===== src/rtl/mem_access_unit.sv =====
// mem_access_unit: core-side load/store initiator for a word-organised data memory.
// Accepts one RV32 load/store per handshake, issues one or two word-aligned beats,
// waits for mem_ready (with optional timeout) and returns extended load data.
// Compile-time option: define MISALIGNED_SPLIT_EN to split word-crossing accesses
// into two beats; otherwise misaligned H/W accesses are rejected with resp_err.
module mem_access_unit #(
  parameter int unsigned ADDR_W  = 32,
  parameter int unsigned TIMEOUT = 16
) (
  input  logic              clk,
  input  logic              reset,
  input  logic              req_valid,
  output logic              req_ready,
  input  logic              req_store,
  input  logic [2:0]        req_funct3,
  input  logic [ADDR_W-1:0] req_addr,
  input  logic [31:0]       req_wdata,
  output logic              resp_valid,
  output logic [31:0]       resp_rdata,
  output logic              resp_err,
  output logic [ADDR_W-1:0] mem_addr,
  output logic              mem_re,
  output logic              mem_we,
  output logic [3:0]        mem_be,
  output logic [31:0]       mem_wdata,
  input  logic [31:0]       mem_rdata,
  input  logic              mem_ready
);

  localparam int unsigned CNT_W    = (TIMEOUT > 1) ? $clog2(TIMEOUT) : 1;
  localparam bit          TMO_EN   = (TIMEOUT != 0);
  localparam logic [CNT_W-1:0] TMO_LAST = (TIMEOUT == 0) ? '0 : CNT_W'(TIMEOUT - 1);

  typedef enum logic [1:0] {IDLE, BEAT0, BEAT1, RESP} state_t;

  state_t state, state_d;

  // registered request context
  logic              r_store, r_store_d;
  logic [2:0]        r_funct3, r_funct3_d;
  logic [1:0]        r_off, r_off_d;
  logic [3:0]        r_be_hi, r_be_hi_d;
  logic [31:0]       r_wd_hi, r_wd_hi_d;
  logic [31:0]       buf_lo, buf_lo_d;
  logic [CNT_W-1:0]  tcnt, tcnt_d;

  // next values of the registered outputs
  logic              req_ready_d, resp_valid_d, resp_err_d, mem_re_d, mem_we_d;
  logic [31:0]       resp_rdata_d, mem_wdata_d;
  logic [ADDR_W-1:0] mem_addr_d;
  logic [3:0]        mem_be_d;

  // request decode: lane placement and legality
  logic [1:0]  req_off;
  logic [3:0]  req_mask;
  logic [7:0]  req_be8;
  logic [63:0] req_wd64;
  logic        f3_legal, misaligned, req_bad;

  // beat-side helpers
  logic        tmo_hit;
  logic [63:0] beat64;

  // shift the assembled buffer down to the byte offset and extend to 32 bits
  function automatic logic [31:0] extract(input logic [63:0] b, input logic [1:0] off,
                                          input logic [2:0] f3);
    logic [31:0] sh;
    sh = 32'(b >> {off, 3'b000});
    case (f3)
      3'b000:  extract = {{24{sh[7]}}, sh[7:0]};
      3'b001:  extract = {{16{sh[15]}}, sh[15:0]};
      3'b100:  extract = {24'd0, sh[7:0]};
      3'b101:  extract = {16'd0, sh[15:0]};
      default: extract = sh;
    endcase
  endfunction

  // decode the incoming request into lane enables, positioned data and an error flag
  always_comb begin
    req_off = req_addr[1:0];
    case (req_funct3[1:0])
      2'b00:   req_mask = 4'h1;
      2'b01:   req_mask = 4'h3;
      default: req_mask = 4'hF;
    endcase
    req_be8  = {4'h0, req_mask} << req_off;
    req_wd64 = {32'd0, req_wdata} << {req_off, 3'b000};
    if (req_store) f3_legal = (req_funct3 == 3'b000) || (req_funct3 == 3'b001) ||
                              (req_funct3 == 3'b010);
    else           f3_legal = (req_funct3 != 3'b011) && (req_funct3 != 3'b110) &&
                              (req_funct3 != 3'b111);
`ifdef MISALIGNED_SPLIT_EN
    misaligned = 1'b0;
`else
    misaligned = ((req_funct3[1:0] == 2'b01) && req_off[0]) ||
                 ((req_funct3[1:0] == 2'b10) && (req_off != 2'b00));
`endif
    req_bad = !f3_legal || misaligned;
  end

  // timeout detection and load-buffer assembly for the current beat
  always_comb begin
    tmo_hit = TMO_EN && !mem_ready && (tcnt == TMO_LAST);
    beat64  = (state == BEAT1) ? {mem_rdata, buf_lo} : {32'd0, mem_rdata};
  end

  // state register
  always_ff @(posedge clk) begin
    if (reset) state <= IDLE;
    else       state <= state_d;
  end

  // next-state logic
  always_comb begin
    state_d = state;
    case (state)
      IDLE:  if (req_valid) state_d = req_bad ? RESP : BEAT0;
      BEAT0: begin
        if (mem_ready)    state_d = (r_be_hi != 4'h0) ? BEAT1 : RESP;
        else if (tmo_hit) state_d = RESP;
      end
      BEAT1: if (mem_ready || tmo_hit) state_d = RESP;
      RESP:  state_d = IDLE;
      default: state_d = IDLE;
    endcase
  end

  // output and datapath next values
  always_comb begin
    req_ready_d  = (state_d == IDLE);
    resp_valid_d = 1'b0;
    resp_err_d   = 1'b0;
    resp_rdata_d = 32'd0;
    mem_re_d     = mem_re;
    mem_we_d     = mem_we;
    mem_addr_d   = mem_addr;
    mem_be_d     = mem_be;
    mem_wdata_d  = mem_wdata;
    r_store_d    = r_store;
    r_funct3_d   = r_funct3;
    r_off_d      = r_off;
    r_be_hi_d    = r_be_hi;
    r_wd_hi_d    = r_wd_hi;
    buf_lo_d     = buf_lo;
    tcnt_d       = tcnt;
    case (state)
      IDLE: begin
        if (req_valid) begin
          r_store_d  = req_store;
          r_funct3_d = req_funct3;
          r_off_d    = req_off;
          r_be_hi_d  = req_be8[7:4];
          r_wd_hi_d  = req_wd64[63:32];
          tcnt_d     = '0;
          if (req_bad) begin
            resp_valid_d = 1'b1;
            resp_err_d   = 1'b1;
          end else begin
            mem_re_d    = !req_store;
            mem_we_d    = req_store;
            mem_addr_d  = {req_addr[ADDR_W-1:2], 2'b00};
            mem_be_d    = req_be8[3:0];
            mem_wdata_d = req_wd64[31:0];
          end
        end
      end
      BEAT0, BEAT1: begin
        if (mem_ready) begin
          buf_lo_d = mem_rdata;
          if ((state == BEAT0) && (r_be_hi != 4'h0)) begin
            mem_addr_d  = mem_addr + ADDR_W'(4);
            mem_be_d    = r_be_hi;
            mem_wdata_d = r_wd_hi;
            tcnt_d      = '0;
          end else begin
            mem_re_d     = 1'b0;
            mem_we_d     = 1'b0;
            resp_valid_d = 1'b1;
            resp_rdata_d = r_store ? 32'd0 : extract(beat64, r_off, r_funct3);
          end
        end else if (tmo_hit) begin
          mem_re_d     = 1'b0;
          mem_we_d     = 1'b0;
          resp_valid_d = 1'b1;
          resp_err_d   = 1'b1;
        end else if (TMO_EN) begin
          tcnt_d = tcnt + CNT_W'(1);
        end
      end
      default: ;
    endcase
  end

  // output and datapath registers
  always_ff @(posedge clk) begin
    if (reset) begin
      req_ready  <= 1'b1;
      resp_valid <= 1'b0;
      resp_err   <= 1'b0;
      resp_rdata <= 32'd0;
      mem_re     <= 1'b0;
      mem_we     <= 1'b0;
      mem_addr   <= '0;
      mem_be     <= 4'h0;
      mem_wdata  <= 32'd0;
      r_store    <= 1'b0;
      r_funct3   <= 3'd0;
      r_off      <= 2'd0;
      r_be_hi    <= 4'h0;
      r_wd_hi    <= 32'd0;
      buf_lo     <= 32'd0;
      tcnt       <= '0;
    end else begin
      req_ready  <= req_ready_d;
      resp_valid <= resp_valid_d;
      resp_err   <= resp_err_d;
      resp_rdata <= resp_rdata_d;
      mem_re     <= mem_re_d;
      mem_we     <= mem_we_d;
      mem_addr   <= mem_addr_d;
      mem_be     <= mem_be_d;
      mem_wdata  <= mem_wdata_d;
      r_store    <= r_store_d;
      r_funct3   <= r_funct3_d;
      r_off      <= r_off_d;
      r_be_hi    <= r_be_hi_d;
      r_wd_hi    <= r_wd_hi_d;
      buf_lo     <= buf_lo_d;
      tcnt       <= tcnt_d;
    end
  end

endmodule


===== config.mk =====
export PLATFORM = asap7
export DESIGN_NAME = mem_access_unit
export DESIGN_NICKNAME = d
export VERILOG_FILES = /design/src/rtl/mem_access_unit.sv
export SDC_FILE = /design/constraint.sdc
export NUM_CORES = 1
export LEC_CHECK = 0
export BUFFER_PORTS_ARGS = -buffer_cell BUFx2_ASAP7_75t_R
export CORE_ASPECT_RATIO = 1.25
export CORE_UTILIZATION = 58
export CORNER = TC
export DETAILED_ROUTE_END_ITERATION = 6
export GPL_TIMING_DRIVEN = 0
export PLACE_DENSITY = 0.87
export SLEW_MARGIN = 20
export SYNTH_ARGS = -nofsm -noshare
export SYNTH_HDL_FRONTEND = slang
export SYNTH_SLANG_ARGS = --single-unit
export TNS_END_PERCENT = 100

===== constraint.sdc =====
# times in ps, capacitances in fF
create_clock -name clk -period 370 [get_ports clk]
set_input_delay 74 -clock clk [delete_from_list [all_inputs] [get_ports clk]]
set_output_delay 74 -clock clk [all_outputs]
set_load 3 [all_outputs]

# Yosys cells after proc, flatten, opt, wreduce, memory -nomap -nowiden
# Index checks and enable logic that the tools add are counted.
dict set report classes {
  addsub 2
  eq_ne 22
  shift 3
  n_mux 48
  bitwise 2
  reduce_logical 29
}
# cell n
set ops {}
lappend ops {{two-way mux 32 bit} 8}
lappend ops {{one-hot mux 32 bit (2 select lines)} 2}
lappend ops {{one-hot mux 32 bit (4 select lines)} 1}
lappend ops {{two-way mux 64 bit} 1}
lappend ops {{left shift 32 x 5 -> 64 bit} 1}
lappend ops {{right shift 64 x 5 -> 32 bit} 1}
lappend ops {{adder 32 x 3 -> 32 bit, second input constant} 1}
lappend ops {{two-way mux 4 bit} 8}
lappend ops {{one-hot mux 4 bit (2 select lines)} 3}
lappend ops {{inequality test 3 bit, second input constant} 6}
lappend ops {{two-way mux 1 bit} 15}
lappend ops {{two-way mux 2 bit} 5}
lappend ops {{AND reduction 5 bit} 2}
lappend ops {{inequality test 2 bit, second input constant} 4}
lappend ops {{one-hot mux 1 bit (2 select lines)} 4}
lappend ops {{one-hot mux 2 bit (4 select lines)} 1}
lappend ops {{left shift 4 x 2 -> 8 bit} 1}
lappend ops {{equality test 2 bit, second input constant} 3}
lappend ops {{equality test 3 x 1 -> 1 bit, second input constant} 2}
lappend ops {{equality test 3 bit, second input constant} 2}
lappend ops {{logical AND 1 bit} 6}
lappend ops {{zero test 2 bit} 3}
lappend ops {{zero test 3 bit} 2}
lappend ops {{logical OR 1 bit} 5}
lappend ops {{13 further kinds} 19}
dict set report word_totals {
  register_bits 185
  input_bits 104
  output_inout_bits 105
  elab_cells 123
}

# Depth between registers and ports, before layout
# Gate-level depths: netlist of the first run.
dict set report logic_depth {
  depth_word 10
  mapped_depth 8
  mapped_depth_nobuf 5
}

# Least setup slack after synthesis of the first run
# OpenSTA, ideal clock, no wires.
dict set report synth_timing {
  kind {flip-flop to flip-flop}
  startpoint {register mem_addr[3]}
  endpoint {register mem_addr[19]}
  setup_time_ps 17.6
  arrival_time_ps 296.6
  t_required_ps 352.4
  slack_ps 55.8
  path_stages_with_launch 9
  path_buffers 3
  period_less_slack_ps 314.2
  cell_sequence {DFFHQNx1 OR5x1 BUFx6f OR4x1 BUFx6f BUFx12f OR4x1 AOI211x1 OA21x2}
}
dict set report synth_via {
  elab_chain_cells 4
}
# item line_no
set synth_lines {}
lappend synth_lines {{from (decl)} 21} ;# output logic [ADDR_W-1:0] mem_addr,
lappend synth_lines {{from (signal assigned)} 220} ;# mem_addr <= mem_addr_d;
lappend synth_lines {{adder 32 x 3 -> 32 bit} 171} ;# mem_addr_d = mem_addr + ADDR_W'(4);
lappend synth_lines {{two-way mux 32 bit} 170} ;# if ((state == BEAT0) && (r_be_hi != 4'h0)) begin
lappend synth_lines {{two-way mux 32 bit} 168} ;# if (mem_ready) begin
lappend synth_lines {{one-hot mux 32 bit (2 select lines)} 146} ;# case (state)
# Every way passes these cells. The select of a mux whose other input is x is not followed.
# A chain may end at the register's enable or synchronous reset.

# Worst setup path after layout of the first run
dict set report layout_timing {
  startpoint {register state[0]}
  endpoint {register mem_wdata[27]}
}
dict set report layout_via {
  elab_chain_cells 4
  word_cells_on_any_way 12
  classes_between {eq/ne: 6; mux: 1; reduce/logical: 5}
}
# item line_no
set layout_lines {}
lappend layout_lines {{from (decl)} 36} ;# state_t state, state_d;
lappend layout_lines {{from (signal assigned)} 110} ;# else state <= state_d;
lappend layout_lines {{equality test 2 bit / equality test 2 x 1 -> 1 bit (equally long branches)} {146, 170}}
lappend layout_lines {{OR reduction 2 bit / logical AND 1 bit (equally long branches)} {146, 170}}
lappend layout_lines {{inequality test 2 bit (no source line) / nonzero test 2 bit (equally long branches)} --}
lappend layout_lines {{AND reduction 5 bit (no source line)} --}
lappend layout_lines {{to (signal assigned)} 222} ;# mem_wdata <= mem_wdata_d;
lappend layout_lines {{to (decl)} 25} ;# output logic [31:0] mem_wdata,
# Parallel ways exist; a longest one is shown, timed or not.

==> results of run 1 <==
sequential cells by signal, indices dropped and copies added, names as in the netlist:
| name | count |
|---|---|
| resp_rdata | 32 |
| mem_we | 1 |
| r_store | 1 |
| r_be_hi | 3 |
| resp_valid | 1 |
| r_funct3 | 3 |
| mem_re | 1 |
| mem_wdata | 32 |
| buf_lo | 32 |
| mem_addr | 30 |
| resp_err | 1 |
| req_ready | 1 |
| r_wd_hi | 24 |
| mem_be | 4 |
| state | 2 |
| tcnt | 4 |
| r_off | 2 |
final cells by class:
class | instances | area, um2 | area share (%)
timing repair buffer | 206 | 15.0 | 8.27
clock inverter | 8 | 1.01 | 0.554
sequential | 174 | 50.7 | 28.0
tap | 134 | 3.91 | 2.15
multi-input combinational | 834 | 88.1 | 48.5
tie | 2 | 0.0875 | 0.0482
inverter | 176 | 7.70 | 4.24
clock buffer | 24 | 4.78 | 2.63
buffer | 134 | 10.2 | 5.61
Yosys cell counts:
cell type | n | area share [%]
AND2x2 | 86 | 4.8
AND3x1 | 32 | 1.8
AND4x1 | 32 | 2.1
AND5x1 | 2 | 0.15
AO21x1 | 151 | 8.4
AO221x1 | 31 | 2.9
AO31x2 | 7 | 1.0
AO32x1 | 39 | 2.9
AO33x2 | 2 | 0.19
AOI211x1 | 11 | 1.2
AOI21x1 | 31 | 2.3
AOI221x1 | 9 | 1.2
BUFx12f | 1 | 0.17
BUFx2 | 126 | 5.9
BUFx3 | 5 | 0.28
BUFx6f | 2 | 0.19
DFFHQNx1 | 174 | 32
INVx1 | 176 | 4.9
NAND2x1 | 37 | 2.1
NAND3x1 | 3 | 0.31
NOR2x1 | 35 | 2.0
NOR3x1 | 3 | 0.31
OA211x2 | 141 | 10
OA21x2 | 36 | 2.3
OA31x2 | 10 | 1.4
OA33x2 | 1 | 0.093
OAI21x1 | 7 | 0.52
OAI22x1 | 2 | 0.19
OR2x2 | 12 | 0.67
OR2x4 | 1 | 0.074
OR3x1 | 71 | 4.0
OR4x1 | 35 | 2.3
OR4x2 | 3 | 0.22
OR5x1 | 2 | 0.15
TIELOx1 | 1 | 0.028
XNOR2x2 | 1 | 0.10
XOR2x2 | 1 | 0.10
power by group through the flow:
| stage | clock [W] | combinational [W] | sequential, W |
|---|---|---|---|
| 3_3_place_gp | 0 | 0.000680 | 0.000705 |
| 4_1_cts | 0.000504 | 0.000690 | 0.000686 |
| 2_1_floorplan | 0 | 0.000540 | 0.000701 |
| 5_1_grt | 0.000518 | 0.000721 | 0.000688 |
| 6_report | 0.000504 | 0.000700 | 0.000686 |
| 3_5_place_dp | 0 | 0.000687 | 0.000706 |
logic make-up (layout without fill, tap and decap cells):
kind of cell	after synthesis	count (layout)	synth area share [%]
flip-flops	174	174	32.4
other	1	2	0.0279
AO/OA/AOI/OAI	478	478	35.2
AND/OR/NAND/NOR	354	354	20.8
buffers and inverters	310	548	11.4
XOR/XNOR	2	2	0.205
layer usage:
layer,share of wire (%),wire [um]
M7,0.40,18
M6,0.088,4
M3,50,2250
M5,6.4,291
M2,29,1310
M4,14,651
critical path, stage by stage (launching register included):
cell	delay (ps)
DFFHQNx1	70
BUFx3	39
NAND3x1	39
AO21x1	38
AND2x2	36
BUFx2	39
BUFx2	49
NAND2x1	17
AOI21x1	13
per-stage QoR:
stage	total power, W	hold slack (ps)	cell area (um2)	cells
2_1_floorplan	0.00124	56.3	157	1320
3_3_place_gp	0.00139	58.2	176	1660
3_5_place_dp	0.00139	57.9	176	1660
4_1_cts	0.00188	11.6	181	1692
5_1_grt	0.00193	10.0	181	1692
6_report	0.00189	12.8	181	1692
worst max-delay path by stage:
stage / endpoint / start / cells past startpoint / slack (ps)
finish: mem_wdata[27]$_SDFFE_PP0P_ / state[0]$_SDFF_PP0_ / 8 / 8
global placement: mem_wdata[26]$_SDFFE_PP0P_ / state[0]$_SDFF_PP0_ / 8 / 17
global route: mem_wdata[27]$_SDFFE_PP0P_ / state[0]$_SDFF_PP0_ / 8 / 3
CTS: mem_wdata[30]$_SDFFE_PP0P_ / state[0]$_SDFF_PP0_ / 8 / 14
detailed placement: mem_wdata[30]$_SDFFE_PP0P_ / state[0]$_SDFF_PP0_ / 8 / 17
floorplan: mem_addr[19]$_SDFFE_PP0P_ / mem_addr[3]$_SDFFE_PP0P_ / 8 / 56
==> run metrics, run 1 <==
status finished, final reports clean; cts hold-fix bufs 0; M2 Resource Use GR 31.2%; vias in the first global route roughly 13000; total wire length 4.52 mm; io pins approximately 210; synthesis warning total 1; total CTS buffers 17; Final Slew Violations 0; Clock Sinks about 170; Global Route Usage Sum around 16%; GR Util M3 33.4%; Rel. slew slack between 70% and 80%; GR Layer Usage M4 4.29%; Row Count 67; initial core utilization roughly three fifths; DRC Markers 0; core area 265 um2; clock buffer depth 2; PostCTS Resize Cnt 0; Nets roughly 1600; global route total overflow 0; pwr dens 10400 mW/mm2; I/O Buffers 206; WL/cell approximately 2.7 um; fraction of layout cells with a size suffix above 1 roughly 43%; Filler cells 1372; r2r startpoint state[0]$_SDFF_PP0_; vias post-DR 14000; area delta synth->final 15.8%; setup slack, reg-to-reg 8 ps; Die Y-Extent 20.4 um; CP Launch Type register; WP data required 441 ps; commonest non-fill, non-tap cells in the layout 335 x BUFx2, 176 x INVx1, 174 x DFFHQNx1, 151 x AO21x1, 141 x OA211x2; unrepaired setup endpoints after global routing false; die outline width 16.7 um; clock transition at the registers of the reported paths 19 ps; clock root buffer BUFx4; synthesis-stage register bit count 174; leakage 165 nW; CP Max Fanout 10; Placer Congestion 0.725; min cycle time layout between 300 and 400 ps; # diodes 0; Worst-Margin Slew 74.4 ps; Layout Skew 6.07 ps; Final period util 98.0%; Syn Area/Cell 0.119 um2; combinational cell fraction of total power 37.0%; Yosys cell types 37; HP Class in2reg; Reg2Reg Capture Point mem_wdata[27]$_SDFFE_PP0P_; clock share of power 26.7%; Place WS 17.0 ps; post-DP HPWL 3.56 mm; first-pass GRT wire length about 6.7 mm; Switching Fraction about a third; max_cap viols 0; Flop pwr share 36.3%; Worst Setup End Kind register; WP data arrival roughly 430 ps; area of the die roughly 340 um2; pin count of the biggest net entering global routing 17; First DRT Iteration DRCs 534; Power Internal 0.00124 W; detailed-route vias per instance 8.27; Routed Antenna Nets 0; WS Path Type reg2reg; Mapped Cells 1319; CTS tree done; Final Worst Setup Slack approximately 7.5 ps; Final Hold Viols 0; postcts setup bufs 0; Hold Path End mem_addr[20]$_SDFFE_PP0P_; busiest grt layer M3; sw power 0.000649 W; Hold Startpoint req_addr[20]; H-Tree Depth 4; final core utilization 68.6%; setup TNS 0 ps; DR pass1 iterations 4; # setup viols final 0; Worst Reg2Reg Path Length in Cells 8; clock latency at the later pin of the worst-skew pair 87 ps; Post-Synthesis Cell Area approximately 160 um2; worst hold path cell count 3; worst IR drop on VDD 3670 uV; commonest non-fill, non-tap cell in the layout BUFx2; f_max 2760 MHz; post-synthesis sequential area ratio 32.4%
(Power assumes the default switching activity.)
==> inputs of run 2 (changes only) <==
--- a/config.mk
+++ b/config.mk
@@ -12,6 +12,7 @@
 export DETAILED_ROUTE_END_ITERATION = 6
 export GPL_TIMING_DRIVEN = 0
 export PLACE_DENSITY = 0.87
+export RECOVER_POWER = 50
 export SLEW_MARGIN = 20
 export SYNTH_ARGS = -nofsm -noshare
 export SYNTH_HDL_FRONTEND = slang
==> run metrics, run 2 (synthesis gave the netlist of run 1 again) <==
clock transition at the registers of the reported paths 19 ps (about the same); Placer Congestion 0.725 (unchanged); CP Launch Type register (unchanged); clock share of power 26.7% (about the same); clock root buffer BUFx4 (unchanged); Power Internal 0.00124 W (about the same); unrepaired setup endpoints after global routing false (unchanged); initial core utilization 59.2% (unchanged); # setup viols final 0 (unchanged); total CTS buffers 17 (unchanged); WS Path Type reg2reg (unchanged); CP Max Fanout 10 (unchanged); area delta synth->final 15.8% (about the same); post-DP HPWL 3.56 mm (unchanged); WP data arrival 433 ps (was 434 ps); vias in the first global route 12600 (unchanged); Worst-Margin Slew 73.5 ps (was 74.4 ps); Switching Fraction 34.4% (about the same); area of the die 340 um2 (unchanged); commonest non-fill, non-tap cells in the layout 336 x BUFx2, 176 x INVx1, 174 x DFFHQNx1, 151 x AO21x1, 141 x OA211x2 (was 335 x BUFx2, 176 x INVx1, 174 x DFFHQNx1, 151 x AO21x1, 141 x OA211x2); sw power 0.000651 W (was 0.000649 W); DR pass1 iterations 4 (unchanged); Nets 1649 (unchanged); DRC Markers 0 (unchanged); postcts setup bufs 0 (unchanged); final core utilization 68.6% (about the same); Post-DP Area 176 um2 (unchanged); io pins 209 (unchanged); Final Slew Violations 0 (unchanged); max_cap viols 0 (unchanged); Routed Antenna Nets 0 (unchanged); Multi-input gate area 88.1 um2 (unchanged); worst IR drop on VDD 3680 uV (was 3670 uV); die outline width 16.7 um (unchanged); HP Class in2reg (unchanged); detailed-route vias per instance 8.33 (was 8.27); Clock Sinks 174 (unchanged); CTS tree done (unchanged); Row Count 67 (unchanged); finished layout cell area 181 um2 (about the same); clock latency at the later pin of the worst-skew pair 87 ps (about the same); largest registers buf_lo x32, mem_wdata x32, resp_rdata x32 (unchanged); setup TNS 0 ps (unchanged); H-Tree Depth 4 (unchanged); pin count of the biggest net entering global routing 17 (unchanged); commonest non-fill, non-tap cell in the layout BUFx2 (unchanged); FF+latch area 50.7 um2 (unchanged); WP data required 441 ps (about the same); First DRT Iteration DRCs 533 (was 534); global route total overflow 0 (unchanged); clock buffer depth 2 (unchanged); core area 265 um2 (unchanged); Flop pwr share 36.3% (about the same); combinational cell fraction of total power 37.0% (about the same); pwr dens 10400 mW/mm2 (about the same); PostCTS Resize Cnt 0 (unchanged); status finished, final reports clean (unchanged); Global Route Usage Sum 15.6% (unchanged); total wire length 4.53 mm (was 4.52 mm); Worst Setup End Kind register (unchanged); Rel. slew slack 77.0% (was 76.8%); Final period util 98.0% (about the same); WL/cell 2.68 um (was 2.67 um); vias post-DR 14100 (was 14000); # diodes 0 (unchanged); min cycle time layout 363 ps (was 362 ps); final hold slack 12.5 ps (was 12.8 ps); Die Y-Extent 20.4 um (unchanged); Filler cells 1373 (was 1372); first-pass GRT wire length 6.68 mm (unchanged); leakage 165 nW (about the same); cts hold-fix bufs 0 (unchanged); Final Hold Viols 0 (unchanged); overall power 0.00189 W (about the same); Layout Skew 6.02 ps (was 6.07 ps); f_max 2760 MHz (about the same); fraction of layout cells with a size suffix above 1 43.2% (unchanged); I/O Buffers 206 (unchanged)
[run 2: changes by cell type in the layout (fill, tap and decap cells not counted)]
cell	change
BUFx2	+1
BUFx3	-1
[run 2: worst max-delay path: stages, from the launching register on]
cell and delay, ps:
DFFHQNx1 65, BUFx2 43, NAND3x1 41, AO21x1 38, AND2x2 36, BUFx2 38
BUFx2 49, NAND2x1 17, AOI21x1 13
[run 2: cell type report]
| cell class | count | area share [%] |
|---|---|---|
| tie | 2 | 0.0482 |
| clock inverter | 8 | 0.554 |
| clock buffer | 24 | 2.64 |
| tap | 134 | 2.15 |
| sequential | 174 | 28.0 |
| inverter | 176 | 4.24 |
| timing repair buffer | 206 | 8.28 |
| buffer | 134 | 5.60 |
| multi-input combinational | 834 | 48.5 |
[run 2: final timing paths]
check                           slack [ps]  depth (start not counted)                        from                          to
worst max-delay path                     7                          8         state[1]$_SDFF_PP0_  mem_wdata[27]$_SDFFE_PP0P_
worst min-delay path                    12                          3                req_addr[20]   mem_addr[20]$_SDFFE_PP0P_
worst max register to register           7                          8         state[1]$_SDFF_PP0_  mem_wdata[27]$_SDFFE_PP0P_
worst min register to register          58                          1  mem_wdata[10]$_SDFFE_PP0P_  mem_wdata[10]$_SDFFE_PP0P_
[run 2: metal layers]
metal	routed length, um	track usage [%]	part of all wire, %
M7	15	0.468	0.33
M6	2	0	0.044
M5	277	6.57	6.1
M4	638	4.29	14
M3	2270	33.4	50
M2	1330	31.2	29
[run 2: power groups by stage]
| stage | Sequential (W) | Combinational, W | Clock, W |
|---|---|---|---|
| after floorplan | 0.000701 | 0.000540 | 0 |
| after global placement | 0.000705 | 0.000680 | 0 |
| after detailed placement | 0.000706 | 0.000687 | 0 |
| after CTS | 0.000686 | 0.000690 | 0.000504 |
| after global routing | 0.000688 | 0.000720 | 0.000518 |
| final | 0.000686 | 0.000701 | 0.000505 |
[run 2: per-stage QoR]
step,setup slack (ps),std cells
2_1_floorplan,55.8,1320
3_3_place_gp,17.1,1660
3_5_place_dp,17.0,1660
4_1_cts,13.7,1692
5_1_grt,2.40,1692
6_report,7.33,1692
==> inputs of run 3 (changes only) <==
--- a/config.mk
+++ b/config.mk
@@ -5,6 +5,7 @@
 export SDC_FILE = /design/constraint.sdc
 export NUM_CORES = 1
 export LEC_CHECK = 0
+export ABC_AREA = 1
 export BUFFER_PORTS_ARGS = -buffer_cell BUFx2_ASAP7_75t_R
 export CORE_ASPECT_RATIO = 1.25
 export CORE_UTILIZATION = 58
==> run metrics, run 3 <==
status finished, final reports clean (unchanged); ys async rst share 0% (unchanged); Post-synth top cells 194 x INVx1, 174 x DFFHQNx1, 170 x AOI21x1 (was 176 x INVx1, 174 x DFFHQNx1, 151 x AO21x1); Clock Sinks 174 (unchanged); Synth area leaders DFFHQNx1 31%, AOI21x1 12%, NAND2x1 7.9% (was DFFHQNx1 32%, OA211x2 10%, AO21x1 8.4%); pin count of the biggest net entering global routing 17 (unchanged); Reg2Reg Capture Point mem_wdata[8]$_SDFFE_PP0P_ (was mem_wdata[27]$_SDFFE_PP0P_); synthesis warning total 1 (unchanged); CP Launch Type register (unchanged); Row Count 69 (was 67); post-DP HPWL 3.41 mm (was 3.56 mm); min cycle time layout 353 ps (was 363 ps); Worst Setup End Kind register (unchanged); clock transition at the registers of the reported paths 19 ps (about the same); area of the die 358 um2 (was 340 um2); cts hold-fix bufs 0 (unchanged); commonest non-fill, non-tap cell in the layout BUFx2 (unchanged); ys flop type DFFHQNx1 (unchanged); Critical path destination mem_wdata[8]$_SDFFE_PP0P_ (was mem_wdata[27]$_SDFFE_PP0P_); area delta synth->final 14.7% (was 15.8%); f_max 2830 MHz (was 2760 MHz); Post-Synthesis Cell Area 166 um2 (was 157 um2); commonest non-fill, non-tap cells in the layout 282 x BUFx2, 194 x INVx1, 174 x DFFHQNx1, 170 x AOI21x1, 151 x NAND2x1 (was 336 x BUFx2, 176 x INVx1, 174 x DFFHQNx1, 151 x AO21x1, 141 x OA211x2); WP data arrival 425 ps (was 433 ps); final core utilization 67.8% (was 68.6%); core area 281 um2 (was 265 um2); PostCTS Resize Cnt 0 (unchanged); First DRT Iteration DRCs 223 (was 533); Layout Skew 8.24 ps (was 6.02 ps); total wire length 4.23 mm (was 4.53 mm); unrepaired setup endpoints after global routing false (unchanged); H-Tree Depth 4 (unchanged); most numerous cell in the Yosys netlist INVx1 (unchanged); DR pass1 iterations 4 (unchanged); clock root buffer BUFx4 (unchanged); largest registers buf_lo x32, mem_wdata x32, resp_rdata x32 (unchanged); post-synth top area share 30.6% (was 32.4%); Mapped Cells 1406 (was 1319); I/O Buffers 204 (was 206); Final period util 95.3% (was 98.0%); WL/cell 2.37 um (was 2.68 um); Worst Reg2Reg Path Length in Cells 8 (unchanged); global route total overflow 0 (unchanged); vias post-DR 13300 (was 14100); total CTS buffers 17 (unchanged); HP Class in2reg (unchanged); synthesis-stage register bit count 174 (unchanged); Global Route Usage Sum 14.2% (was 15.6%); worst IR drop on VDD 4600 uV (was 3680 uV); CP Max Fanout 10 (unchanged); # setup viols final 0 (unchanged); first-pass GRT wire length 6.43 mm (was 6.68 mm); Worst-Margin Slew 125 ps (was 73.5 ps); final hold slack 6.66 ps (was 12.5 ps); WS Path Type reg2reg (unchanged); detailed-route vias per instance 7.47 (was 8.33); pwr dens 9430 mW/mm2 (was 10400 mW/mm2); leakage 164 nW (was 165 nW); Final Hold Viols 0 (unchanged); r2r startpoint state[1]$_SDFF_PP0_ (unchanged); post-synthesis sequential area ratio 30.6% (was 32.4%); Routed Antenna Nets 0 (unchanged); Die Y-Extent 20.9 um (was 20.4 um); vias in the first global route 12600 (about the same); postcts setup bufs 0 (unchanged); leading area contributor after synthesis DFFHQNx1 (unchanged); Yosys cell types 34 (was 37); # diodes 0 (unchanged); setup slack, reg-to-reg 17 ps (was 7 ps); initial core utilization 59.1% (was 59.2%); DRC Markers 0 (unchanged); max_cap viols 0 (unchanged); setup TNS 0 ps (unchanged); Rel. slew slack 61.0% (was 77.0%); die outline width 17.1 um (was 16.7 um); Syn Area/Cell 0.118 um2 (was 0.119 um2); Final Slew Violations 0 (unchanged); WP data required 442 ps (was 441 ps); Nets 1734 (was 1649); Final Worst Setup Slack 17.2 ps (was 7.33 ps); Hold Startpoint req_addr[5] (was req_addr[20]); Place WS 29.7 ps (was 17.0 ps); fraction of layout cells with a size suffix above 1 31.8% (was 43.2%); Placer Congestion 0.688 (was 0.725); CP startpoint state[1]$_SDFF_PP0_ (unchanged); clock latency at the later pin of the worst-skew pair 89 ps (was 87 ps); io pins 209 (unchanged); CTS tree done (unchanged); clock buffer depth 2 (unchanged)
## run 3: cell types whose count changed after synthesis, sizes merged, moves of 31 or more
cell	previous run	this run
AO32	39	8
OR3	71	27
OAI21	7	97
AO221	31	0
AOI21	31	170
NOR2	35	97
AND4	32	0
OR4	38	0
OA21	36	70
OA211	141	23
NAND2	37	152
BUF	134	98
## run 3: power breakdown
group | switching [W] | internal, W | total, W
combinational | 0.000391 | 0.000236 | 0.000627
sequential | 0.0000390 | 0.000641 | 0.000680
clock | 0.000222 | 0.000265 | 0.000487
total | 0.000652 | 0.00114 | 0.00180
## run 3: how the worst min path moves through the flow
stage	to	cells after the start	slack (ps)
finish	mem_addr[5]$_SDFFE_PP0P_	3	7
global placement	mem_be[2]$_SDFFE_PP0P_	1	53
detailed placement	mem_be[2]$_SDFFE_PP0P_	1	54
global route	mem_addr[5]$_SDFFE_PP0P_	3	3
floorplan	mem_be[2]$_SDFFE_PP0P_	1	51
CTS	mem_addr[5]$_SDFFE_PP0P_	3	7
## run 3: metal layers
| metal | GRT usage [%] | wire [um] | vias up |
|---|---|---|---|
| M7 | 0.190 | 6 | - |
| M6 | 0 | 1 | 2 |
| M5 | 5.31 | 224 | 6 |
| M4 | 4.28 | 494 | 203 |
| M3 | 31.2 | 2180 | 980 |
| M2 | 28.0 | 1320 | 7034 |
| M1 | - | - | 5084 |
## run 3: layout make-up
cell class / count / area, um2
buffer: 98 / 8.44
clock buffer: 22 / 4.49
clock inverter: 10 / 1.08
fill: 1479 / 90.4
inverter: 196 / 8.65
multi-input combinational: 937 / 97.9
sequential: 174 / 50.7
tap: 138 / 4.02
tie: 2 / 0.0875
timing repair buffer: 204 / 14.9
## run 3: critical path, stage by stage, from the launching register on
cell	delay (ps)
DFFHQNx1	60
BUFx12f	27
INVx4	17
NAND2x1	32
NAND2x1	37
BUFx2	47
BUFx2	59
AOI22x1	31
AOI21x1	17
## run 3: logic make-up (layout without fill, tap and decap cells)
family	after synthesis	in the layout	synth area share, %
AO/OA/AOI/OAI	539	539	36.2
XOR/XNOR	5	5	0.483
buffers and inverters	294	530	10.3
flip-flops	174	174	30.6
other	1	2	0.0264
AND/OR/NAND/NOR	393	393	22.4
## run 3: through the flow
stage	total power, W	instance area (um2)	instances
2_1_floorplan	0.00119	166	1407
3_3_place_gp	0.00131	185	1749
6_report	0.00180	190	1781
4_1_cts	0.00179	190	1781
5_1_grt	0.00184	190	1781
3_5_place_dp	0.00132	185	1749
